The PDK used here is ASAP7 with modified .lib files: the timing, capacitance and power values were changed, while the .lef, .gds and wire RC files are unchanged. All results below are for the modified .lib, and differ from what the original PDK gives.

==> src/rtl/dfr_sequencer.sv <==
// dfr_sequencer: batch controller for the delayed-feedback reservoir.
// Clears all virtual nodes, then for every sample walks the virtual nodes:
// fetch sample/mask, form the scaled masked input, pulse the reservoir and
// wait for it to settle. After each sample the node states are swept into
// the output memory.
module dfr_sequencer #(
    parameter int NUM_VIRTUAL_NODES = 100,
    parameter int DATA_WIDTH        = 32,
    parameter int NODE_DATA_WIDTH   = 12,
    parameter int SAMPLE_WIDTH      = 16,
    parameter int MASK_WIDTH        = 16,
    parameter int MASK_SHIFT        = 8,
    parameter int ADDR_WIDTH        = 16,
    parameter int TIMEOUT           = 255
) (
    input  logic                                 clk,
    input  logic                                 rst,
    input  logic                                 start,
    input  logic [ADDR_WIDTH-1:0]                num_samples,
    input  logic [3:0]                           eta_cfg,
    output logic                                 busy,
    output logic                                 done,
    output logic                                 error,
    output logic [ADDR_WIDTH-1:0]                smp_addr,
    input  logic [SAMPLE_WIDTH-1:0]              smp_data,
    output logic [$clog2(NUM_VIRTUAL_NODES)-1:0] mask_addr,
    input  logic [MASK_WIDTH-1:0]                mask_data,
    output logic                                 res_en,
    output logic [DATA_WIDTH-1:0]                res_din,
    output logic [3:0]                           res_eta,
    input  logic                                 res_valid,
    output logic                                 res_load_node,
    output logic [NODE_DATA_WIDTH-1:0]           res_load_din,
    output logic [$clog2(NUM_VIRTUAL_NODES)-1:0] res_node_sel,
    input  logic [NODE_DATA_WIDTH-1:0]           res_node_dout,
    output logic                                 out_we,
    output logic [ADDR_WIDTH-1:0]                out_addr,
    output logic [NODE_DATA_WIDTH-1:0]           out_data
);

    localparam int NW = $clog2(NUM_VIRTUAL_NODES);
    localparam int PW = SAMPLE_WIDTH + MASK_WIDTH;
    localparam int TW = $clog2(TIMEOUT + 2);
    localparam logic [NW-1:0] LAST_NODE = NW'(NUM_VIRTUAL_NODES - 1);
    localparam int SAT_MAX = 32'h0000_FFFF;

    typedef enum logic [2:0] {
        S_IDLE,
        S_CLEAR,
        S_FETCH,
        S_LATCH,
        S_STEP,
        S_WAIT,
        S_READOUT,
        S_DONE
    } state_t;

    state_t state;
    state_t state_next;

    logic [NW-1:0]         node_idx;
    logic [ADDR_WIDTH-1:0] sample_idx;
    logic [ADDR_WIDTH-1:0] num_q;
    logic [3:0]            eta_q;
    logic                  err_q;
    logic [ADDR_WIDTH-1:0] addr_q;
    logic [TW-1:0]         tmo_cnt;
    logic [DATA_WIDTH-1:0] din_q;

    logic accept;
    logic wait_go;
    logic wait_tmo;
    logic last_node;
    logic last_sample;

    // Scale sample by mask, drop MASK_SHIFT fraction bits, clamp to 16 bits.
    function automatic logic [DATA_WIDTH-1:0] scale_sat(
        input logic [SAMPLE_WIDTH-1:0] smp,
        input logic [MASK_WIDTH-1:0]   msk
    );
        logic [PW-1:0] prod;
        logic [PW-1:0] shifted;
        prod    = PW'(smp) * PW'(msk);
        shifted = prod >> MASK_SHIFT;
        if (shifted > PW'(SAT_MAX)) begin
            return DATA_WIDTH'(SAT_MAX);
        end
        return DATA_WIDTH'(shifted);
    endfunction

    assign accept      = (state == S_IDLE) && start;
    // The first WAIT cycle (tmo_cnt == 0) ignores res_valid: the reservoir
    // may not have dropped it yet in response to res_en.
    assign wait_go     = (state == S_WAIT) && (tmo_cnt != '0) && res_valid;
    assign wait_tmo    = (state == S_WAIT) && !wait_go && (tmo_cnt > TW'(TIMEOUT));
    assign last_node   = (node_idx == LAST_NODE);
    assign last_sample = ((sample_idx + ADDR_WIDTH'(1)) == num_q);

    assign smp_addr     = sample_idx;
    assign mask_addr    = node_idx;
    assign res_din      = din_q;
    assign res_eta      = eta_q;
    assign res_load_din = '0;
    assign out_addr     = addr_q;
    assign error        = err_q;

    // State register; reset aborts any batch immediately.
    always_ff @(posedge clk or posedge rst) begin
        if (rst) begin
            state <= S_IDLE;
        end else begin
            state <= state_next;
        end
    end

    // Next-state decode and per-state strobes (strobes are mutually exclusive by state).
    always_comb begin
        state_next    = state;
        busy          = 1'b0;
        done          = 1'b0;
        res_en        = 1'b0;
        res_load_node = 1'b0;
        out_we        = 1'b0;
        res_node_sel  = '0;
        out_data      = '0;
        case (state)
            S_IDLE: begin
                if (start) begin
                    state_next = (num_samples == '0) ? S_DONE : S_CLEAR;
                end
            end
            S_CLEAR: begin
                busy          = 1'b1;
                res_load_node = 1'b1;
                res_node_sel  = node_idx;
                if (last_node) begin
                    state_next = S_FETCH;
                end
            end
            S_FETCH: begin
                busy       = 1'b1;
                state_next = S_LATCH;
            end
            S_LATCH: begin
                busy       = 1'b1;
                state_next = S_STEP;
            end
            S_STEP: begin
                busy       = 1'b1;
                res_en     = 1'b1;
                state_next = S_WAIT;
            end
            S_WAIT: begin
                busy = 1'b1;
                if (wait_go) begin
                    state_next = last_node ? S_READOUT : S_FETCH;
                end else if (wait_tmo) begin
                    state_next = S_DONE;
                end
            end
            S_READOUT: begin
                busy         = 1'b1;
                out_we       = 1'b1;
                res_node_sel = node_idx;
                out_data     = res_node_dout;
                if (last_node) begin
                    state_next = last_sample ? S_DONE : S_FETCH;
                end
            end
            S_DONE: begin
                busy       = 1'b1;
                done       = 1'b1;
                state_next = S_IDLE;
            end
            default: begin
                state_next = S_IDLE;
            end
        endcase
    end

    // Batch configuration, loop counters, timeout counter and sticky error.
    always_ff @(posedge clk or posedge rst) begin
        if (rst) begin
            node_idx   <= '0;
            sample_idx <= '0;
            num_q      <= '0;
            eta_q      <= '0;
            err_q      <= 1'b0;
            addr_q     <= '0;
            tmo_cnt    <= '0;
        end else if (accept) begin
            num_q      <= num_samples;
            eta_q      <= eta_cfg;
            err_q      <= 1'b0;
            sample_idx <= '0;
            node_idx   <= '0;
            addr_q     <= '0;
        end else begin
            case (state)
                S_CLEAR: begin
                    node_idx <= last_node ? '0 : node_idx + NW'(1);
                end
                S_STEP: begin
                    tmo_cnt <= '0;
                end
                S_WAIT: begin
                    if (wait_go) begin
                        node_idx <= last_node ? '0 : node_idx + NW'(1);
                    end else if (wait_tmo) begin
                        err_q <= 1'b1;
                    end else begin
                        tmo_cnt <= tmo_cnt + TW'(1);
                    end
                end
                S_READOUT: begin
                    addr_q   <= addr_q + ADDR_WIDTH'(1);
                    node_idx <= last_node ? '0 : node_idx + NW'(1);
                    if (last_node) begin
                        sample_idx <= sample_idx + ADDR_WIDTH'(1);
                    end
                end
                default: begin
                end
            endcase
        end
    end

    // Masked input register: BRAM data is valid in LATCH, held through STEP and WAIT.
    always_ff @(posedge clk or posedge rst) begin
        if (rst) begin
            din_q <= '0;
        end else if (state == S_LATCH) begin
            din_q <= scale_sat(smp_data, mask_data);
        end
    end

endmodule

==> config.mk <==
export PLATFORM = asap7
export DESIGN_NAME = dfr_sequencer
export DESIGN_NICKNAME = d
export VERILOG_FILES = /design/src/rtl/dfr_sequencer.sv
export SDC_FILE = /design/constraint.sdc
export NUM_CORES = 1
export LEC_CHECK = 0
export BUFFER_PORTS_ARGS = -buffer_cell BUFx2_ASAP7_75t_R
export CORE_UTILIZATION = 37
export CORNER = TC
export CTS_CLUSTER_DIAMETER = 5
export CTS_CLUSTER_SIZE = 28
export DETAILED_ROUTE_END_ITERATION = 16
export PLACE_DENSITY = 0.61
export SLEW_MARGIN = 15
export SYNTH_ARGS = -nofsm -noshare
export SYNTH_HDL_FRONTEND = slang
export SYNTH_SLANG_ARGS = --single-unit
export TC_NLDM_LIB_FILES = /design/modified/asap7sc7p5t_AO_RVT_TT_nldm_211120.lib /design/modified/asap7sc7p5t_INVBUF_RVT_TT_nldm_220122.lib /design/modified/asap7sc7p5t_OA_RVT_TT_nldm_211120.lib /design/modified/asap7sc7p5t_SIMPLE_RVT_TT_nldm_211120.lib /design/modified/asap7sc7p5t_SEQ_RVT_TT_nldm_220123.lib
==> constraint.sdc <==
# times in ps, capacitances in fF
create_clock -name clk -period 2260 [get_ports clk]
set_input_delay 226 -clock clk [delete_from_list [all_inputs] [get_ports clk]]
set_output_delay 226 -clock clk [all_outputs]
set_load 10 [all_outputs]
==> asap7_excerpts/config.mk <==
# Some lines of asap7/config.mk
# The design's config.mk overrides what is set with ?=.
export DONT_USE_CELLS          = *x1p*_ASAP7* *xp*_ASAP7*
export DONT_USE_CELLS          += SDF* ICG*
export IO_PLACER_H             ?= M4
export IO_PLACER_V             ?= M5
export PLACE_DENSITY ?= 0.60
export MIN_ROUTING_LAYER       ?= M2
export MIN_CLK_ROUTING_LAYER   ?= M4
export MAX_ROUTING_LAYER       ?= M7
==> asap7_excerpts/tech.lef <==
# Some lines of asap7/lef/asap7_tech_1x_201209.lef
LAYER M1
  TYPE ROUTING ;
  DIRECTION VERTICAL ;
  PITCH 0.036 ;
  WIDTH 0.018 ;
END M1
LAYER M2
  TYPE ROUTING ;
  DIRECTION HORIZONTAL ;
  WIDTH 0.018 ;
  PITCH 0.045 0.036 ;
END M2
LAYER M3
  TYPE ROUTING ;
  DIRECTION VERTICAL ;
  PITCH 0.036 ;
  WIDTH 0.018 ;
END M3
LAYER M4
  TYPE ROUTING ;
  DIRECTION HORIZONTAL ;
  PITCH 0.048 ;
  WIDTH 0.024 ;
END M4
LAYER M5
  TYPE ROUTING ;
  DIRECTION VERTICAL ;
  PITCH 0.048 ;
  WIDTH 0.024 ;
END M5
LAYER M6
  TYPE ROUTING ;
  DIRECTION HORIZONTAL ;
  PITCH 0.064 ;
  WIDTH 0.032 ;
END M6
LAYER M7
  TYPE ROUTING ;
  DIRECTION VERTICAL ;
  PITCH 0.064 ;
  WIDTH 0.032 ;
  TYPE ROUTING ;
  DIRECTION VERTICAL ;
END M7
# Some lines of asap7/lef/asap7sc7p5t_28_R_1x_220121a.lef
SITE asap7sc7p5t
  CLASS CORE ;
  SIZE 0.054 BY 0.270 ;
END asap7sc7p5t
==> asap7_excerpts/setRC.tcl <==
# Some lines of asap7/setRC.tcl
# Resistance in kohm and capacitance in fF, per um of wire. Final timing uses extracted values instead.
set_layer_rc -layer M2 -resistance 4.62311E-02 -capacitance 1.84542E-01
set_layer_rc -layer M3 -resistance 3.63251E-02 -capacitance 1.53955E-01
set_layer_rc -layer M4 -resistance 2.03083E-02 -capacitance 1.89434E-01
set_layer_rc -layer M5 -resistance 1.93005E-02 -capacitance 1.71593E-01
set_layer_rc -layer M6 -resistance 1.18619E-02 -capacitance 1.76146E-01
set_layer_rc -layer M7 -resistance 1.25311E-02 -capacitance 1.47030E-01
set_wire_rc -signal -resistance 3.23151E-02 -capacitance 1.73323E-01
set_wire_rc -clock -resistance 5.13971E-02 -capacitance 1.44549E-01
==> asap7_excerpts/modified/cells.lib <==
/* modified .lib: these are not the original PDK's values */
/* An excerpt, not the whole library; the values are the modified ones that the flow read. It holds,
   for a selection of cell families, the type with the most total area after synthesis of the first
   run. Some cells of the worst setup path after synthesis of the first run are included. Some of
   that path's arcs have their delay table, with only the index points near the path's slews and
   loads. Where several tables fit an arc's edges, the slowest sets its delay; tables that set no
   delay on this path are left out. The other tables are samples, cut to their first index points.
   All files have the units and conditions of the first. Other cells, attributes and tables are
   omitted. */
/* /design/modified/asap7sc7p5t_AO_RVT_TT_nldm_211120.lib (modified) */
library (asap7sc7p5t_AO_RVT_TT_nldm_211120) {
  delay_model : table_lookup;
  capacitive_load_unit (1,ff);
  leakage_power_unit : "1pW";
  time_unit : "1ps";
  voltage_unit : "1V";
  input_threshold_pct_fall : 50;
  input_threshold_pct_rise : 50;
  nom_voltage : 0.7;
  output_threshold_pct_fall : 50;
  output_threshold_pct_rise : 50;
  slew_lower_threshold_pct_fall : 10;
  slew_lower_threshold_pct_rise : 10;
  slew_upper_threshold_pct_fall : 90;
  slew_upper_threshold_pct_rise : 90;
  lu_table_template (delay_template_7x7_x1) {
    variable_1 : input_net_transition;
    variable_2 : total_output_net_capacitance;
  }
  cell (AO21x1_ASAP7_75t_R) {
    area : 0.08748;
    leakage_power () {
      value : 89.7864;
    }
    pin (Y) {
      direction : output;
      function : "(A1 * A2) + (B)";
      timing () {
        related_pin : "A1";
        timing_sense : positive_unate;
        timing_type : combinational;
        cell_rise (delay_template_7x7_x1) {
          index_1 ("5, 10, 20");
          index_2 ("0.72, 1.44");
          values ( \
            "12.6214, 15.0986", \
            "13.46, 15.9361", \
            "15.0005, 17.4792" \
          );
        }
      }
    }
    pin (A1) {
      direction : input;
      capacitance : 0.533784;
    }
    pin (A2) {
      direction : input;
      capacitance : 0.547219;
    }
    pin (B) {
      direction : input;
      capacitance : 0.547908;
    }
  }
}
/* /design/modified/asap7sc7p5t_INVBUF_RVT_TT_nldm_220122.lib (modified) */
library (asap7sc7p5t_INVBUF_RVT_TT_nldm_211120) {
  lu_table_template (delay_template_7x7_x1) {
    variable_1 : input_net_transition;
    variable_2 : total_output_net_capacitance;
  }
  cell (BUFx2_ASAP7_75t_R) {
    area : 0.0729;
    leakage_power () {
      value : 126.876;
    }
    pin (Y) {
      direction : output;
      function : "A";
      timing () {
        related_pin : "A";
        timing_sense : positive_unate;
        timing_type : combinational;
        cell_rise (delay_template_7x7_x1) {
          index_1 ("5, 10, 20, 40");
          index_2 ("5.76, 11.52, 23.04");
          values ( \
            "20.9678, 30.1131, 48.1686", \
            "22.4209, 31.5118, 49.5474", \
            "24.9127, 34.0015, 52.0744", \
            "29.3271, 38.4548, 56.4812" \
          );
        }
      }
    }
    pin (A) {
      direction : input;
      capacitance : 0.667849;
    }
  }
  cell (INVx1_ASAP7_75t_R) {
    area : 0.04374;
    leakage_power () {
      value : 25.5794;
    }
    pin (Y) {
      direction : output;
      function : "!A";
      timing () {
        related_pin : "A";
        timing_sense : negative_unate;
        timing_type : combinational;
        cell_rise (delay_template_7x7_x1) {
          index_1 ("20, 40");
          index_2 ("0.72, 1.44, 2.88");
          values ( \
            "12.8685, 16.9481, 23.4927", \
            "17.4158, 22.9754, 31.3421" \
          );
        }
      }
    }
    pin (A) {
      direction : input;
      capacitance : 0.588932;
    }
  }
}
/* /design/modified/asap7sc7p5t_OA_RVT_TT_nldm_211120.lib (modified) */
library (asap7sc7p5t_OA_RVT_TT_nldm_211120) {
  lu_table_template (delay_template_7x7_x1) {
    variable_1 : input_net_transition;
    variable_2 : total_output_net_capacitance;
  }
  cell (OA21x2_ASAP7_75t_R) {
    area : 0.10206;
    leakage_power () {
      value : 88.911;
    }
    pin (Y) {
      direction : output;
      function : "(A1 * B) + (A2 * B)";
    }
    pin (A1) {
      direction : input;
      capacitance : 0.521403;
    }
    pin (A2) {
      direction : input;
      capacitance : 0.549798;
    }
    pin (B) {
      direction : input;
      capacitance : 0.538295;
    }
  }
  cell (OA22x2_ASAP7_75t_R) {
    area : 0.1458;
    pin (Y) {
      direction : output;
      function : "(A1 * B1) + (A1 * B2) + (A2 * B1) + (A2 * B2)";
      timing () {
        related_pin : "B1";
        timing_sense : positive_unate;
        timing_type : combinational;
        when : "(A1 * A2 * !B2)";
        cell_fall (delay_template_7x7_x1) {
          index_1 ("10, 20, 40");
          index_2 ("1.44, 2.88, 5.76");
          values ( \
            "16.68, 18.8333, 22.3494", \
            "18.2621, 20.4056, 23.9374", \
            "21.2975, 23.5008, 26.9727" \
          );
        }
      }
    }
    pin (A1) {
      direction : input;
      capacitance : 0.514401;
    }
    pin (A2) {
      direction : input;
      capacitance : 0.550711;
    }
    pin (B1) {
      direction : input;
      capacitance : 0.470143;
    }
    pin (B2) {
      direction : input;
      capacitance : 0.521379;
    }
  }
}
/* /design/modified/asap7sc7p5t_SIMPLE_RVT_TT_nldm_211120.lib (modified) */
library (asap7sc7p5t_SIMPLE_RVT_TT_nldm_211120) {
  lu_table_template (delay_template_7x7_x1) {
    variable_1 : input_net_transition;
    variable_2 : total_output_net_capacitance;
  }
  power_lut_template (power_template_7x7_x1) {
    variable_1 : input_transition_time;
    variable_2 : total_output_net_capacitance;
  }
  cell (AND2x2_ASAP7_75t_R) {
    area : 0.08748;
    leakage_power () {
      value : 77.8887;
    }
    pin (Y) {
      direction : output;
      function : "(A * B)";
      timing () {
        related_pin : "B";
        timing_sense : positive_unate;
        timing_type : combinational;
        cell_rise (delay_template_7x7_x1) {
          index_1 ("5, 10, 20, 40");
          index_2 ("1.44, 2.88, 5.76");
          values ( \
            "15.5099, 18.3998, 23.4341", \
            "16.8336, 19.7179, 24.7343", \
            "19.2721, 22.1351, 27.1664", \
            "23.3485, 26.2815, 31.3707" \
          );
        }
      }
      internal_power () {
        related_pin : "B";
        rise_power (power_template_7x7_x1) {
          index_1 ("5, 10");
          index_2 ("1.44, 2.88, 5.76");
          values ( \
            "0.211867, 0.221459, 0.231281", \
            "0.207775, 0.217262, 0.227308" \
          );
        }
      }
    }
    pin (A) {
      direction : input;
      capacitance : 0.43016;
    }
    pin (B) {
      direction : input;
      capacitance : 0.468427;
    }
  }
  cell (FAx1_ASAP7_75t_R) {
    area : 0.20412;
    leakage_power () {
      value : 148.532;
    }
    pin (CON) {
      direction : output;
      function : "(!A * !B) + (!A * !CI) + (!B * !CI)";
      internal_power () {
        related_pin : "CI";
        when : "(!A * B)";
        rise_power (power_template_7x7_x1) {
          index_1 ("5, 10, 20");
          index_2 ("0.72, 1.44");
          values ( \
            "0.187487, 0.188215", \
            "0.18616, 0.186801", \
            "0.182114, 0.184057" \
          );
        }
      }
    }
    pin (SN) {
      direction : output;
      function : "(A * B * !CI) + (A * !B * CI) + (!A * B * CI) + (!A * !B * !CI)";
      timing () {
        related_pin : "A";
        timing_sense : positive_unate;
        timing_type : combinational;
        when : "(B * !CI)";
        cell_fall (delay_template_7x7_x1) {
          index_1 ("20, 40");
          index_2 ("1.44, 2.88, 5.76, 11.52");
          values ( \
            "43.5572, 64.6671, 106.669, 190.647", \
            "47.6082, 68.832, 110.866, 194.631" \
          );
        }
      }
      timing () {
        related_pin : "A";
        timing_sense : non_unate;
        timing_type : combinational;
        cell_fall (delay_template_7x7_x1) {
          index_1 ("10, 20, 40");
          index_2 ("1.44, 2.88, 5.76");
          values ( \
            "41.3193, 62.3961, 104.376", \
            "43.5572, 64.6671, 106.669", \
            "47.6082, 68.832, 110.866" \
          );
        }
      }
    }
    pin (A) {
      direction : input;
      capacitance : 1.93658;
    }
    pin (B) {
      direction : input;
      capacitance : 2.11651;
    }
    pin (CI) {
      direction : input;
      capacitance : 1.58413;
    }
  }
  cell (NAND2x1_ASAP7_75t_R) {
    area : 0.08748;
    leakage_power () {
      value : 90.3231;
    }
    pin (Y) {
      direction : output;
      function : "(!A) + (!B)";
      timing () {
        related_pin : "A";
        timing_sense : negative_unate;
        timing_type : combinational;
        cell_rise (delay_template_7x7_x1) {
          index_1 ("5, 10, 20");
          index_2 ("0.72, 1.44, 2.88");
          values ( \
            "7.1602, 9.2055, 13.1947", \
            "8.34382, 10.4563, 14.4322", \
            "10.868, 12.9406, 16.9658" \
          );
        }
      }
    }
    pin (A) {
      direction : input;
      capacitance : 1.00999;
    }
    pin (B) {
      direction : input;
      capacitance : 1.01014;
    }
  }
  cell (NOR2x1_ASAP7_75t_R) {
    area : 0.08748;
    leakage_power () {
      value : 60.7265;
    }
    pin (Y) {
      direction : output;
      function : "(!A * !B)";
      timing () {
        related_pin : "B";
        timing_sense : negative_unate;
        timing_type : combinational;
        cell_fall (delay_template_7x7_x1) {
          index_1 ("10, 20");
          index_2 ("0.72, 1.44");
          values ( \
            "5.70836, 7.27127", \
            "7.35972, 9.34548" \
          );
        }
      }
    }
    pin (A) {
      direction : input;
      capacitance : 1.1015;
    }
    pin (B) {
      direction : input;
      capacitance : 1.1189;
    }
  }
  cell (OR3x1_ASAP7_75t_R) {
    area : 0.08748;
    leakage_power () {
      value : 52.3568;
    }
    pin (Y) {
      direction : output;
      function : "(A) + (B) + (C)";
    }
    pin (A) {
      direction : input;
      capacitance : 0.67432;
    }
    pin (B) {
      direction : input;
      capacitance : 0.630491;
    }
    pin (C) {
      direction : input;
      capacitance : 0.630817;
    }
  }
  cell (OR4x1_ASAP7_75t_R) {
    area : 0.10206;
    pin (Y) {
      direction : output;
      function : "(A) + (B) + (C) + (D)";
      timing () {
        related_pin : "B";
        timing_sense : positive_unate;
        timing_type : combinational;
        cell_fall (delay_template_7x7_x1) {
          index_1 ("5, 10, 20");
          index_2 ("0.72, 1.44");
          values ( \
            "36.7417, 41.0947", \
            "37.8301, 42.1944", \
            "40.1638, 44.5165" \
          );
        }
      }
    }
    pin (A) {
      direction : input;
      capacitance : 0.679639;
    }
    pin (B) {
      direction : input;
      capacitance : 0.629115;
    }
    pin (C) {
      direction : input;
      capacitance : 0.624466;
    }
    pin (D) {
      direction : input;
      capacitance : 0.646644;
    }
  }
  cell (TIEHIx1_ASAP7_75t_R) {
    area : 0.04374;
    leakage_power () {
      value : 0.885601;
    }
    pin (H) {
      direction : output;
      function : "1";
    }
  }
  cell (XNOR2x2_ASAP7_75t_R) {
    area : 0.16038;
    leakage_power () {
      value : 127.73;
    }
    pin (Y) {
      direction : output;
      function : "(A * B) + (!A * !B)";
    }
    pin (A) {
      direction : input;
      capacitance : 1.07965;
    }
    pin (B) {
      direction : input;
      capacitance : 1.04379;
    }
  }
  cell (XOR2x2_ASAP7_75t_R) {
    area : 0.16038;
    pin (Y) {
      direction : output;
      function : "(A * !B) + (!A * B)";
      timing () {
        related_pin : "A";
        timing_sense : negative_unate;
        timing_type : combinational;
        when : "B";
        cell_rise (delay_template_7x7_x1) {
          index_1 ("40, 80");
          index_2 ("1.44, 2.88");
          values ( \
            "36.3225, 39.5922", \
            "42.7564, 46.009" \
          );
        }
      }
    }
    pin (A) {
      direction : input;
      capacitance : 1.02213;
    }
    pin (B) {
      direction : input;
      capacitance : 1.07895;
    }
  }
}
/* /design/modified/asap7sc7p5t_SEQ_RVT_TT_nldm_220123.lib (modified) */
library (asap7sc7p5t_SEQ_RVT_TT_nldm_220123) {
  lu_table_template (delay_template_7x7) {
    variable_1 : input_net_transition;
    variable_2 : total_output_net_capacitance;
  }
  power_lut_template (passive_power_template_7x1) {
    variable_1 : input_transition_time;
  }
  cell (DFFASRHQNx1_ASAP7_75t_R) {
    area : 0.37908;
    leakage_power () {
      value : 233.73;
    }
    pin (QN) {
      direction : output;
      function : "IQN";
      timing () {
        related_pin : "CLK";
        timing_sense : non_unate;
        timing_type : rising_edge;
        cell_rise (delay_template_7x7) {
          index_1 ("5, 10, 20");
          index_2 ("0.72, 1.44");
          values ( \
            "55.9017, 61.5551", \
            "57.7817, 63.4332", \
            "61.439, 67.1094" \
          );
        }
      }
    }
    pin (CLK) {
      direction : input;
      capacitance : 0.513818;
      internal_power () {
        when : "(!D * !RESETN * !SETN * !QN)";
        rise_power (passive_power_template_7x1) {
          index_1 ("5, 10");
          values ( \
            "0.213611, 0.211286" \
          );
        }
      }
    }
    pin (D) {
      direction : input;
      capacitance : 0.623464;
    }
    pin (RESETN) {
      direction : input;
      capacitance : 0.821167;
    }
    pin (SETN) {
      direction : input;
      capacitance : 1.19819;
    }
    ff (IQN,IQNN) {
      clear : "!SETN";
      clocked_on : "CLK";
      next_state : "!D";
      preset : "!RESETN";
    }
  }
}
(results with the modified .lib)
# Cells and area after synthesis of the first run, for the excerpt's cell types
# synth_cell_usage
lib_cell,count,total_area_um2
FAx1,184,37.558
DFFASRHQNx1,88,33.359
AND2x2,244,21.345
XNOR2x2,81,12.991
INVx1,278,12.160
NAND2x1,135,11.810
XOR2x2,62,9.944
BUFx2,88,6.415
OA21x2,46,4.695
AO21x1,51,4.461
NOR2x1,38,3.324
OA22x2,20,2.916
OR3x1,32,2.799
OR4x1,13,1.327
TIEHIx1,1,0.044
types not in the excerpt (22),222,24.203
all cells,1583,189.350

# Slew, load and delay along the worst setup path after synthesis of the first run
# Ideal clock, no wire load.
# synth_launch
path_type,input -> register
input_arrival_ps,226.0
# synth_path_arcs
lib_cell,arc,edges,input_slew_ps,output_load_fF,arc_delay_ps
BUFx2,A -> Y,rise -> rise,0.0,6.46,20.6
BUFx2,A -> Y,rise -> rise,25.2,7.85,29.4
AND2x2,B -> Y,rise -> rise,30.1,1.58,21.6
FAx1,CI -> SN,rise -> fall,10.3,1.94,47.8
FAx1,A -> SN,fall -> fall,36.2,2.12,56.8
FAx1,B -> CON,fall -> rise,42.3,1.63,30.9
FAx1,CON -> SN,rise -> fall,40.8,0.59,13.6
INVx1,A -> Y,fall -> rise,21.7,1.58,18.1
FAx1,CI -> SN,rise -> fall,21.5,0.59,30.3
INVx1,A -> Y,fall -> rise,20.4,1.93,19.3
FAx1,A -> SN,rise -> fall,24.1,1.94,51.7
FAx1,A -> SN,fall -> fall,37.1,4.00,84.6
XOR2x2,A -> Y,fall -> rise,66.7,2.38,42.8
AND2x2,B -> Y,rise -> rise,15.6,1.59,18.5
AND3x1,C -> Y,rise -> rise,10.0,1.89,24.0
AND2x2,B -> Y,rise -> rise,18.1,2.16,20.2
OR3x1,C -> Y,rise -> rise,12.0,1.12,19.7
NOR2x1,B -> Y,rise -> fall,14.8,0.53,6.0
OR5x1,C -> Y,fall -> fall,8.1,0.63,46.2
OR4x1,B -> Y,fall -> fall,16.6,0.53,38.2
OR5x1,D -> Y,fall -> fall,13.6,0.62,49.2
OR4x1,C -> Y,fall -> fall,16.5,0.68,40.8
OR4x1,A -> Y,fall -> fall,14.7,3.53,50.1
BUFx2,A -> Y,fall -> fall,35.2,4.70,27.8
OA22x2,B1 -> Y,fall -> fall,16.4,0.62,16.5
# synth_capture
arrival_ps,1050.7
required_ps,2251.5
slack_ps,1200.8

(results with the modified .lib)
==> summary.log, run 1 <==
INFO  clocking       cts-buffers-inserted=9
INFO  sta            finalClockSkew=3.99ps
INFO  worst_setup_path critical_path.endpoint_type=flip-flop
INFO  cells_and_area insertedDiodeCount=0
INFO  worst_setup_path worst_r2r_endpoint=state[2]$_DFFE_PP0P_
INFO  detailed_routing routed_wl=3860µm
INFO  detailed_routing drc_errors=0
INFO  cells_and_area final_layout_size_suffix_gt1_frac=0.398
INFO  synthesis      syn_area=189µm²
INFO  synthesis      synth.distinct_cells=37
INFO  placed_design  gp_congestion=0.584
INFO  hold_path      min_path_type=reg2reg
INFO  sta            grt_setup_unrepaired=no
INFO  detailed_routing num_vias=13,000
INFO  sta            timing.final.hold_violations=0
INFO  die            std_cell_rows=83
INFO  worst_setup_path crit_path_start_kind=primary input
INFO  clocking       postCtsSetupRepairBufs=0
INFO  synthesis      synth_seq_cells=88
INFO  clocking       skew_pair_late_insertion_delay=46ps
INFO  clocking       clk_pin_slew_worst_paths=15ps
INFO  worst_setup_path worst_path_most_repeated_cell=FAx1
INFO  placed_design  port_buffers=151
INFO  detailed_routing detail_route.vias_per_cell=6.70
INFO  synthesis      post_synth_main_area_contributors=FAx1 (20%), DFFASRHQNx1 (18%), AND2x2 (11%), XNOR2x2 (6.9%), INVx1 (6.4%)
INFO  synthesis      synthesis.yosys.warnings=1
INFO  sta            final-setup-viol-count=0
INFO  clocking       cts_buffer_depth=2
INFO  worst_setup_path ff2ff_path_depth=11
INFO  clocking       cts_tree=done
INFO  sta            post-route-period-util=0.477
INFO  worst_setup_path rrSetupSlack=1681ps
INFO  hold_path      worstHoldPathCells=1
INFO  cells_and_area fin_area=207µm²
INFO  worst_setup_path critPathMaxFanout=22
INFO  placed_design  placed_cells_incl_taps=1,927
INFO  sta            maxSlewViolCount=0
INFO  status         outcome=finished clean
INFO  die            core-area=506µm²
INFO  synthesis      sequential_element_share_of_the_synthesized_area=0.176
INFO  worst_setup_path crit_family=simple AND/OR/NAND/NOR gates
INFO  die            die_w=24.6µm
INFO  sta            finalSetupTns=0ps
INFO  worst_setup_path critPathRequiredTime=2298ps
INFO  worst_setup_path critical_path.reg2reg.startpoint=smp_addr[0]$_DFFE_PP0P_
INFO  grt            grt_util_all_layers=0.0778
INFO  synthesis      fraction_of_post_synthesis_cell_area_in_the_top_cell_type_by_area=0.198
INFO  die            ios=180
INFO  cells_and_area finalNonFillerCells=1,942
INFO  power_and_ir_drop power-per-cell-area=4170mW/mm²
INFO  clocking       post_cts_resized=0
INFO  worst_setup_path cp_cell_sequence=BUFx2 > AND2x2 > FAx1 > FAx1 > FAx1 > INVx1 > FAx1 > INVx1 > FAx1 > FAx1 > XOR2x2 > AND2x2 > AND3x1 > AND2x2 > OR3x1 > NOR2x1 > OR5x1 > OR4x1 > OR5x1 > OR4x1 > OR4x1 > OA22x2
INFO  worst_setup_path critical_path_arrival=1117ps
INFO  worst_setup_path criticalPathCategory=in2reg
INFO  grt            grt_max_degree=70
INFO  detailed_routing post_drt_wl_per_cell=1.99µm
INFO  synthesis      syn_area_per_cell=0.120µm²
INFO  die            die-area=606µm²
INFO  power_and_ir_drop peakVddDrop=2.18mV
INFO  detailed_routing final_antenna_net_count=0
INFO  worst_setup_path slowest_delay=95ps
INFO  power_and_ir_drop leakage=99.8nW
INFO  die            chipHeight=24.6µm
INFO  clocking       cts_max_level=3
INFO  worst_setup_path cp_num_buf_inv=3
INFO  worst_setup_path critical_path.slowest_cell=FAx1
INFO  placed_design  post_dp_hpwl=3240µm
INFO  die            initial_utilization=0.374
INFO  clocking       ctsRootBufferMaster=BUFx8
INFO  synthesis      synth_cells=1,583
INFO  grt            via_count_of_the_first_global_routing_pass=12,400
INFO  sta            finalCriticalPeriod=1079ps
INFO  detailed_routing drtPass1Iterations=4
INFO  sta            timing.max_slew.rel_slack=0.443
INFO  synthesis      post-synth-top-area-cell=FAx1
INFO  cells_and_area final_net_count=2,024
INFO  cells_and_area areaGrowthSynthToFinish=9.19%
INFO  clocking       cts_hold_repair.buffers=0
INFO  hold_path      timing.hold.worst_endpoint=error$_DFFE_PP0P_
INFO  clocking       cts_sinks=88
INFO  grt            grt_overflow=0
INFO  sta            worstMarginPinSlew=178ps
INFO  placed_design  dpl-instance-area=204µm²
INFO  grt            first_pass_grt_wire_length=6280µm
INFO  run            drv.max_cap_violation_count=0
INFO  sta            max_freq=0.927GHz
INFO  hold_path      min_from=error$_DFFE_PP0P_
INFO  detailed_routing drt_first_iter_violations=322
[worst max path at each step]
stage | startpoint | to | slack (ps) | cells past startpoint
global route | mask_data[5] | res_din[0]$_DFFE_PP0P_ | 1145 | 22
global placement | mask_data[5] | res_din[0]$_DFFE_PP0P_ | 1144 | 22
finish | mask_data[5] | res_din[0]$_DFFE_PP0P_ | 1181 | 22
floorplan | mask_data[4] | res_din[10]$_DFFE_PP0P_ | 1201 | 24
detailed placement | mask_data[5] | res_din[0]$_DFFE_PP0P_ | 1135 | 22
CTS | mask_data[5] | res_din[0]$_DFFE_PP0P_ | 1182 | 22
[power breakdown]
group | switching, mW | leakage (nW) | internal (mW)
sequential | 0.0124 | 12.0 | 0.0433
combinational | 0.377 | 84.1 | 0.387
clock | 0.0186 | 3.68 | 0.0230
total | 0.408 | 99.8 | 0.454
[metal layers]
metal  global-route usage  wire [µm]  vias up
M6                      0          0        0
M2                  0.190       1550     7571
M3                  0.160       1910      608
M7                      0          0        -
M1                      -          -     4748
M5                 0.0116         75        2
M4                 0.0173        329       80
[flip-flops by register name (all words and copies together), names as in the netlist]
register / count
res_din: 16
res_eta: 4
out_addr: 16
num_q: 16
smp_addr: 16
tmo_cnt: 9
mask_addr: 7
state: 3
error: 1
[through the flow]
step | utilization | power [mW] | hold slack, ps | setup slack, ps
2_1_floorplan | - | 0.756 | 56.9 | 1201
3_3_place_gp | 0.403 | 0.821 | 58.9 | 1144
3_5_place_dp | 0.403 | 0.826 | 59.0 | 1135
4_1_cts | 0.409 | 0.868 | 58.5 | 1182
5_1_grt | 0.409 | 0.904 | 61.1 | 1145
6_report | 0.409 | 0.862 | 57.9 | 1181
[layout make-up]
type,count,area [µm²]
inverter,279,12.2
tap,166,4.84
multi-input combinational,1125,137
clock inverter,3,0.233
tie,116,5.07
clock buffer,12,2.62
fill,2543,299
timing repair buffer,153,11.2
sequential,88,33.4
[cell usage in the layout (no fill, tap or decap), drive strengths merged, types with 51 or more instances in the layout]
cell type,count
AND3,56
XOR2,62
FA,184
INV,282
TIEHI,88
AND2,244
XNOR2,81
DFFASRHQN,88
NAND2,135
BUF,165
AO21,51
[synthesized netlist by cell type]
| library cell | n |
|---|---|
| INVx1 | 278 |
| AND4x1 | 17 |
| DFFASRHQNx1 | 88 |
| OAI22x1 | 1 |
| OA22x2 | 20 |
| OR2x2 | 31 |
| TIELOx1 | 1 |
| AND3x1 | 55 |
| AOI21x1 | 16 |
| OR4x1 | 13 |
| AO31x2 | 2 |
| NOR2x1 | 38 |
| INVx2 | 1 |
| AO21x1 | 51 |
| AO222x2 | 1 |
| FAx1 | 184 |
| BUFx2 | 88 |
| OA211x2 | 18 |
| AOI22x1 | 1 |
| AO22x1 | 3 |
| OAI21x1 | 20 |
| NOR3x1 | 1 |
| NAND2x1 | 135 |
| OR3x1 | 32 |
| AND2x2 | 244 |
| MAJx2 | 31 |
| AND3x2 | 1 |
| AND5x1 | 4 |
| AO32x1 | 6 |
| OA21x2 | 46 |
| AO221x1 | 4 |
| BUFx3 | 1 |
| OR5x1 | 3 |
| XNOR2x2 | 81 |
| AOI211x1 | 4 |
| TIEHIx1 | 1 |
| XOR2x2 | 62 |
[cell families (layout without fill, tap and decap cells)]
family / after synthesis / count (layout) / synth area share
compound gates: 193 / 193 / 0.114
buf+inv: 368 / 447 / 0.0989
other cells: 2 / 116 / 0.000462
fa+ha+maj: 215 / 215 / 0.220
simple gates: 574 / 574 / 0.269
xor+xnor: 143 / 143 / 0.121
flops: 88 / 88 / 0.176
(Power assumes the default switching activity.)
==> inputs of run 2 (changes only) <==
--- a/config.mk
+++ b/config.mk
@@ -11,7 +11,7 @@
 export CTS_CLUSTER_DIAMETER = 5
 export CTS_CLUSTER_SIZE = 28
 export DETAILED_ROUTE_END_ITERATION = 16
-export PLACE_DENSITY = 0.61
+export PLACE_DENSITY = 0.63
 export SLEW_MARGIN = 15
 export SYNTH_ARGS = -nofsm -noshare
 export SYNTH_HDL_FRONTEND = slang
==> constraint.sdc (replaced) <==
# times in ps, capacitances in fF
create_clock -name clk -period 900 [get_ports clk]
set_input_delay 90 -clock clk [delete_from_list [all_inputs] [get_ports clk]]
set_output_delay 90 -clock clk [all_outputs]
set_load 10 [all_outputs]
(results with the modified .lib)
==> run 2 against run 1 <==
  * Clock power grew to 2.5 times the previous value
  * Power grew to 2.6 times the previous value
  * Cell count grew 2.0%
  * Critical path depth grew 2
  * Via count grew 1.4%
  * Largest cell class unchanged
  * Register-to-register slack lost 1400 ps
  * Sequential cell count is the same
  * Routed wire length grew 0.41%
==> summary.log, run 2 (synthesis results as in run 1) <==
INFO  status         outcome=finished clean
INFO  worst_setup_path critPathMaxFanout=16
INFO  sta            final-setup-viol-count=0
INFO  detailed_routing route.m3.wl=1930µm
INFO  sta            worstMarginPinSlew=166ps
INFO  cells_and_area areaGrowthSynthToFinish=11.0%
INFO  sta            setup_slack=26.7ps
INFO  die            die-area=606µm²
INFO  grt            grt_util_all_layers=0.0781
INFO  sta            final.hold.worst_slack=54.8ps
INFO  clocking       cts_tree=done
INFO  die            ios=180
INFO  placed_design  port_buffers=151
INFO  run            drv.max_cap_violation_count=0
INFO  cells_and_area register_area=33.4µm²
INFO  detailed_routing routed_wl=3880µm
INFO  clocking       post_cts_resized=0
INFO  placed_design  detailedPlace.worstSlack=-20.3ps
INFO  power_and_ir_drop power-per-cell-area=10,600mW/mm²
INFO  cells_and_area final_layout_size_suffix_gt1_frac=0.411
INFO  worst_setup_path crit_family=adder cells
INFO  die            std_cell_rows=83
INFO  cells_and_area final_core_utilization=0.415
INFO  detailed_routing post_drt_wl_per_cell=1.96µm
INFO  detailed_routing route.layer.m2.wl=1480µm
INFO  grt            first_pass_grt_wire_length=6360µm
INFO  clocking       cts-buffers-inserted=9
INFO  clocking       skew_pair_late_insertion_delay=45ps
INFO  cells_and_area multiInputGateArea=137µm²
INFO  worst_setup_path slowest_delay=71ps
INFO  sta            finalSetupTns=0ps
INFO  sta            timing.final.hold_violations=0
INFO  sta            maxSlewViolCount=0
INFO  power_and_ir_drop peakVddDrop=5.20mV
INFO  cells_and_area layout.filler_cells=2,541
INFO  worst_setup_path cp_cell_sequence=BUFx2 > NAND2x1 > FAx1 > INVx1 > FAx1 > FAx1 > INVx1 > FAx1 > INVx1 > FAx1 > FAx1 > XOR2x2 > AND2x2 > AO222x2 > AO21x1 > AO21x1 > AND2x2 > OR5x1 > OR4x1 > OR5x1 > OR4x1 > OR4x1 > BUFx6f > OA22x2
INFO  cells_and_area mostFrequentLayoutCell=INVx1
INFO  sta            finalCriticalPeriod=873ps
INFO  sta            timing.max_slew.rel_slack=0.482
INFO  worst_setup_path worst_path_most_repeated_cell=FAx1
INFO  sta            post-route-period-util=0.970
INFO  sta            grt_setup_unrepaired=no
INFO  cells_and_area insertedDiodeCount=0
INFO  clocking       cts_buffer_depth=2
INFO  placed_design  post_dp_hpwl=3340µm
INFO  worst_setup_path crit_path_start_kind=primary input
INFO  power_and_ir_drop fin_total_pwr=2.24mW
INFO  clocking       cts_sinks=88
INFO  detailed_routing drt_first_iter_violations=333
INFO  worst_setup_path critical_path.slowest_cell=FAx1
INFO  worst_setup_path critical_path.endpoint_type=flip-flop
INFO  detailed_routing final_antenna_net_count=0
INFO  die            initial_utilization=0.374
INFO  worst_setup_path criticalPathCategory=in2reg
INFO  die            core-area=506µm²
INFO  clocking       cts_max_level=3
INFO  clocking       ctsRootBufferMaster=BUFx8
INFO  worst_setup_path critical_path_arrival=911ps
INFO  detailed_routing drtPass1Iterations=4
INFO  grt            via_count_of_the_first_global_routing_pass=12,600
INFO  grt            grt_max_degree=70
INFO  cells_and_area finalNonFillerCells=1,980
INFO  sta            max_freq=1.15GHz
INFO  detailed_routing num_vias=13,200
INFO  sta            finalClockSkew=3.65ps
INFO  clocking       clk_pin_slew_worst_paths=16ps
INFO  hold_path      min_path_type=in2reg
INFO  detailed_routing m4_wirelength=403µm
INFO  placed_design  dpl-instance-area=207µm²
INFO  worst_setup_path critPathRequiredTime=938ps
INFO  placed_design  placed_cells_incl_taps=1,964
INFO  clocking       postCtsSetupRepairBufs=0
INFO  detailed_routing drc_errors=0
INFO  die            die_w=24.6µm
INFO  cells_and_area layout_common_cells=INVx1 (277), AND2x2 (244), FAx1 (184)
INFO  placed_design  gp_congestion=0.613
INFO  grt            grt_overflow=0
INFO  cells_and_area final_net_count=2,061
INFO  clocking       cts_hold_repair.buffers=0
INFO  detailed_routing detail_route.vias_per_cell=6.66
INFO  cells_and_area fin_area=210µm²
INFO  worst_setup_path cp_num_buf_inv=5
INFO  die            chipHeight=24.6µm
INFO  power_and_ir_drop leakage=104nW
==> run 2: worst register-to-register path, stage delays in order (launching register included) <==
cell,delay [ps]
DFFASRHQNx1,94
OR4x1,74
OR4x1,67
OR3x1,54
OR2x2,41
OR4x1,65
OR3x1,41
XNOR2x2,26
XOR2x2,28
AND5x1,35
OR3x1,22
OA21x2,14
==> run 2: final timing paths <==
check	start	endpoint	slack (ps)	depth (start not counted)
setup reg to reg	smp_addr[0]$_DFFE_PP0P_	state[0]$_DFFE_PP0P_	322	11
min in group asynchronous	rst	out_addr[13]$_DFFE_PP0P_	64	2
hold / removal	num_samples[5]	num_q[5]$_DFFE_PP0P_	55	2
setup / recovery	mask_data[3]	res_din[3]$_DFFE_PP0P_	27	24
max in group asynchronous	rst	tmo_cnt[5]$_DFFE_PP0P_	716	3
hold reg to reg	error$_DFFE_PP0P_	error$_DFFE_PP0P_	59	1
==> run 2: routing by layer <==
metal	global-route usage	share of wire
M7	0	0
M6	0	0
M5	0.00952	0.016
M4	0.0197	0.10
M3	0.159	0.50
M2	0.192	0.38
==> run 2: power breakdown <==
part / total (mW) / leakage (nW) / switching (mW) / internal, mW
clock: 0.104 / 3.73 / 0.0458 / 0.0584
combinational: 1.99 / 88.2 / 0.964 / 1.03
sequential: 0.140 / 12.0 / 0.0310 / 0.109
==> run 2: area by class of cell <==
cell class	instances	area share
Tap cell	166	0.0230
Timing Repair Buffer	190	0.0689
Clock buffer	14	0.0130
Sequential cell	88	0.159
Inverter	279	0.0583
Multi-Input combinational cell	1125	0.653
Clock inverter	2	0.000902
Tie cell	116	0.0241
==> inputs of run 3 (changes only) <==
--- a/config.mk
+++ b/config.mk
@@ -11,7 +11,7 @@
 export CTS_CLUSTER_DIAMETER = 5
 export CTS_CLUSTER_SIZE = 28
 export DETAILED_ROUTE_END_ITERATION = 16
-export PLACE_DENSITY = 0.63
+export PLACE_DENSITY = 0.61
 export SLEW_MARGIN = 15
 export SYNTH_ARGS = -nofsm -noshare
 export SYNTH_HDL_FRONTEND = slang
==> constraint.sdc (replaced) <==
# times in ps, capacitances in fF
create_clock -name clk -period 1020 [get_ports clk]
set_input_delay 102 -clock clk [delete_from_list [all_inputs] [get_ports clk]]
set_output_delay 102 -clock clk [all_outputs]
set_load 10 [all_outputs]
(results with the modified .lib)
==> run 3 against run 2 <==
  * Critical path depth decreased by 2
  * First-iteration DRC count down 5.1%
  * Sequential power down 12%
  * Utilization decreased by 0.49 points
  * Clock skew is 0.72 ps higher
  * Global-route usage hardly changed
  * Sequential cell count stayed put
==> summary.log, run 3 (synthesis results as in run 1) <==
INFO  status         outcome=finished clean
INFO  sta            timing.final.hold_violations=0
INFO  cells_and_area areaGrowthSynthToFinish=9.66%
INFO  clocking       ctsRootBufferMaster=BUFx8
INFO  power_and_ir_drop cell_internal_pwr=1.01mW
INFO  clocking       cts_sinks=88
INFO  die            initial_utilization=0.374
INFO  worst_setup_path criticalPathCategory=in2reg
INFO  worst_setup_path rrSetupSlack=443ps
INFO  grt            grt_max_degree=70
INFO  placed_design  post_dp_hpwl=3260µm
INFO  cells_and_area mostFrequentLayoutCell=INVx1
INFO  sta            final-setup-viol-count=0
INFO  clocking       clk_pin_slew_worst_paths=16ps
INFO  hold_path      timing.hold.worst_endpoint=error$_DFFE_PP0P_
INFO  detailed_routing drc_errors=0
INFO  power_and_ir_drop p_sw_frac=0.472
INFO  grt            grt_util_all_layers=0.0785
INFO  clocking       cts_tree=done
INFO  sta            finalClockSkew=4.36ps
INFO  detailed_routing num_vias=13,000
INFO  clocking       cts_max_level=3
INFO  detailed_routing detail_route.vias_per_cell=6.67
INFO  sta            maxSlewViolCount=0
INFO  power_and_ir_drop share_comb_of_total_power=0.884
INFO  worst_setup_path ff2ff_path_depth=12
INFO  power_and_ir_drop power.share.clock=0.051
INFO  worst_setup_path critPathMaxFanout=19
INFO  worst_setup_path critPathRequiredTime=1059ps
INFO  die            std_cell_rows=83
INFO  detailed_routing drt_first_iter_violations=316
INFO  detailed_routing post_drt_wl_per_cell=1.97µm
INFO  sta            finalSetupTns=0ps
INFO  clocking       postCtsSetupRepairBufs=0
INFO  sta            post-route-period-util=0.918
INFO  sta            finalCriticalPeriod=936ps
INFO  placed_design  gp_congestion=0.578
INFO  worst_setup_path critical_path.endpoint_type=flip-flop
INFO  sta            final.hold.worst_slack=58.5ps
INFO  cells_and_area insertedDiodeCount=0
INFO  cells_and_area layout_common_cells=INVx1 (277), AND2x2 (244), FAx1 (184)
INFO  clocking       cts_buffer_depth=2
INFO  worst_setup_path critical_path.reg2reg.startpoint=state[0]$_DFFE_PP0P_
INFO  worst_setup_path critical_path_arrival=975ps
INFO  placed_design  port_buffers=151
INFO  cells_and_area final_net_count=2,029
INFO  sta            max_freq=1.07GHz
INFO  power_and_ir_drop seq_power_share=0.064
INFO  grt            via_count_of_the_first_global_routing_pass=12,600
INFO  die            die_w=24.6µm
INFO  clocking       skew_pair_late_insertion_delay=46ps
INFO  detailed_routing final_antenna_net_count=0
INFO  die            chipHeight=24.6µm
INFO  grt            grt_overflow=0
INFO  hold_path      worstHoldPathCells=1
INFO  die            core-area=506µm²
INFO  power_and_ir_drop power-per-cell-area=9220mW/mm²
INFO  hold_path      min_from=error$_DFFE_PP0P_
INFO  power_and_ir_drop peakVddDrop=5.59mV
INFO  worst_setup_path worst_r2r_endpoint=out_addr[14]$_DFFE_PP0P_
INFO  clocking       post_cts_resized=0
INFO  power_and_ir_drop power_switching=904µW
INFO  sta            timing.max_slew.rel_slack=0.404
INFO  clocking       cts_hold_repair.buffers=0
INFO  worst_setup_path crit_path_start_kind=primary input
INFO  clocking       cts-buffers-inserted=9
INFO  hold_path      min_path_type=reg2reg
INFO  grt            first_pass_grt_wire_length=6340µm
INFO  detailed_routing routed_wl=3850µm
INFO  sta            worstMarginPinSlew=191ps
INFO  power_and_ir_drop leakage=101nW
INFO  run            drv.max_cap_violation_count=0
INFO  cells_and_area final_layout_size_suffix_gt1_frac=0.400
INFO  die            die-area=606µm²
INFO  die            ios=180
INFO  detailed_routing drtPass1Iterations=4
INFO  sta            grt_setup_unrepaired=no
==> run 3: changes by cell type in the layout (fill, tap and decap cells not counted) <==
cell	previous run	this run
BUFx8	12	10
BUFx24	1	2
BUFx6f	1	0
BUFx3	38	7
INVx5	1	0
INVx4	1	2
CKINVDCx5p33	0	1
==> run 3: power groups by stage <==
stage	Clock, mW	Combinational [mW]	Sequential (mW)
final	0.0979	1.69	0.123
after detailed placement	0	1.70	0.125
after global routing	0.102	1.78	0.126
after floorplan	0	1.55	0.120
after CTS	0.0990	1.71	0.123
after global placement	0	1.70	0.124
==> run 3: worst max-delay path by stage <==
stage                       startpoint                       to  slack (ps)
after floorplan           mask_data[4]  res_din[10]$_DFFE_PP0P_          85
after global placement    mask_data[4]   res_din[0]$_DFFE_PP0P_          37
after detailed placement  mask_data[4]   res_din[0]$_DFFE_PP0P_          31
after CTS                 mask_data[4]   res_din[0]$_DFFE_PP0P_          80
after global routing      mask_data[4]   res_din[0]$_DFFE_PP0P_          48
final                     mask_data[4]   res_din[0]$_DFFE_PP0P_          84
==> run 3: per-layer routing <==
metal,wire length [µm],global-route usage,part of all wire,vias to the layer above
M6,0,0,0,0
M1,-,-,-,4755
M2,1520,0.191,0.39,7427
M7,0,0,0,-
M4,358,0.0174,0.093,82
M5,69,0.0116,0.018,0
M3,1900,0.161,0.49,726
==> run 3: layout make-up <==
class,count,area [µm²]
clock buffers,13,2.83
inverters,279,12.2
fillers,2550,298
flip-flops and latches,88,33.4
clock inverters,3,0.496
repair buffers,158,11.6
well taps,166,4.84
multi-input cells,1125,137
tie cells,116,5.07
==> run 3: through the flow <==
step                      power (mW)  utilization  cells  area (µm²)  worst slack [ps]
after floorplan                 1.67            -   1697         194              84.8
after global placement          1.82        0.404   1932         204              37.0
after detailed placement        1.83        0.404   1932         204              31.5
after CTS                       1.93        0.411   1948         208              79.7
after global routing            2.01        0.411   1948         208              47.7
final                           1.91        0.411   1948         208              83.7
==> run 3: worst max-delay path, cell delays in order <==
cell    delay [ps]
BUFx2           34
AND2x2          28
FAx1            48
FAx1            60
FAx1            49
INVx1           19
FAx1            32
INVx1           20
FAx1            53
FAx1            95
XOR2x2          49
AND2x2          19
AND3x1          26
AND2x2          22
OR3x1           20
NOR2x1           6
OR5x1           47
OR4x1           39
OR5x1           49
OR4x1           42
OR4x1           73
OA22x2          28
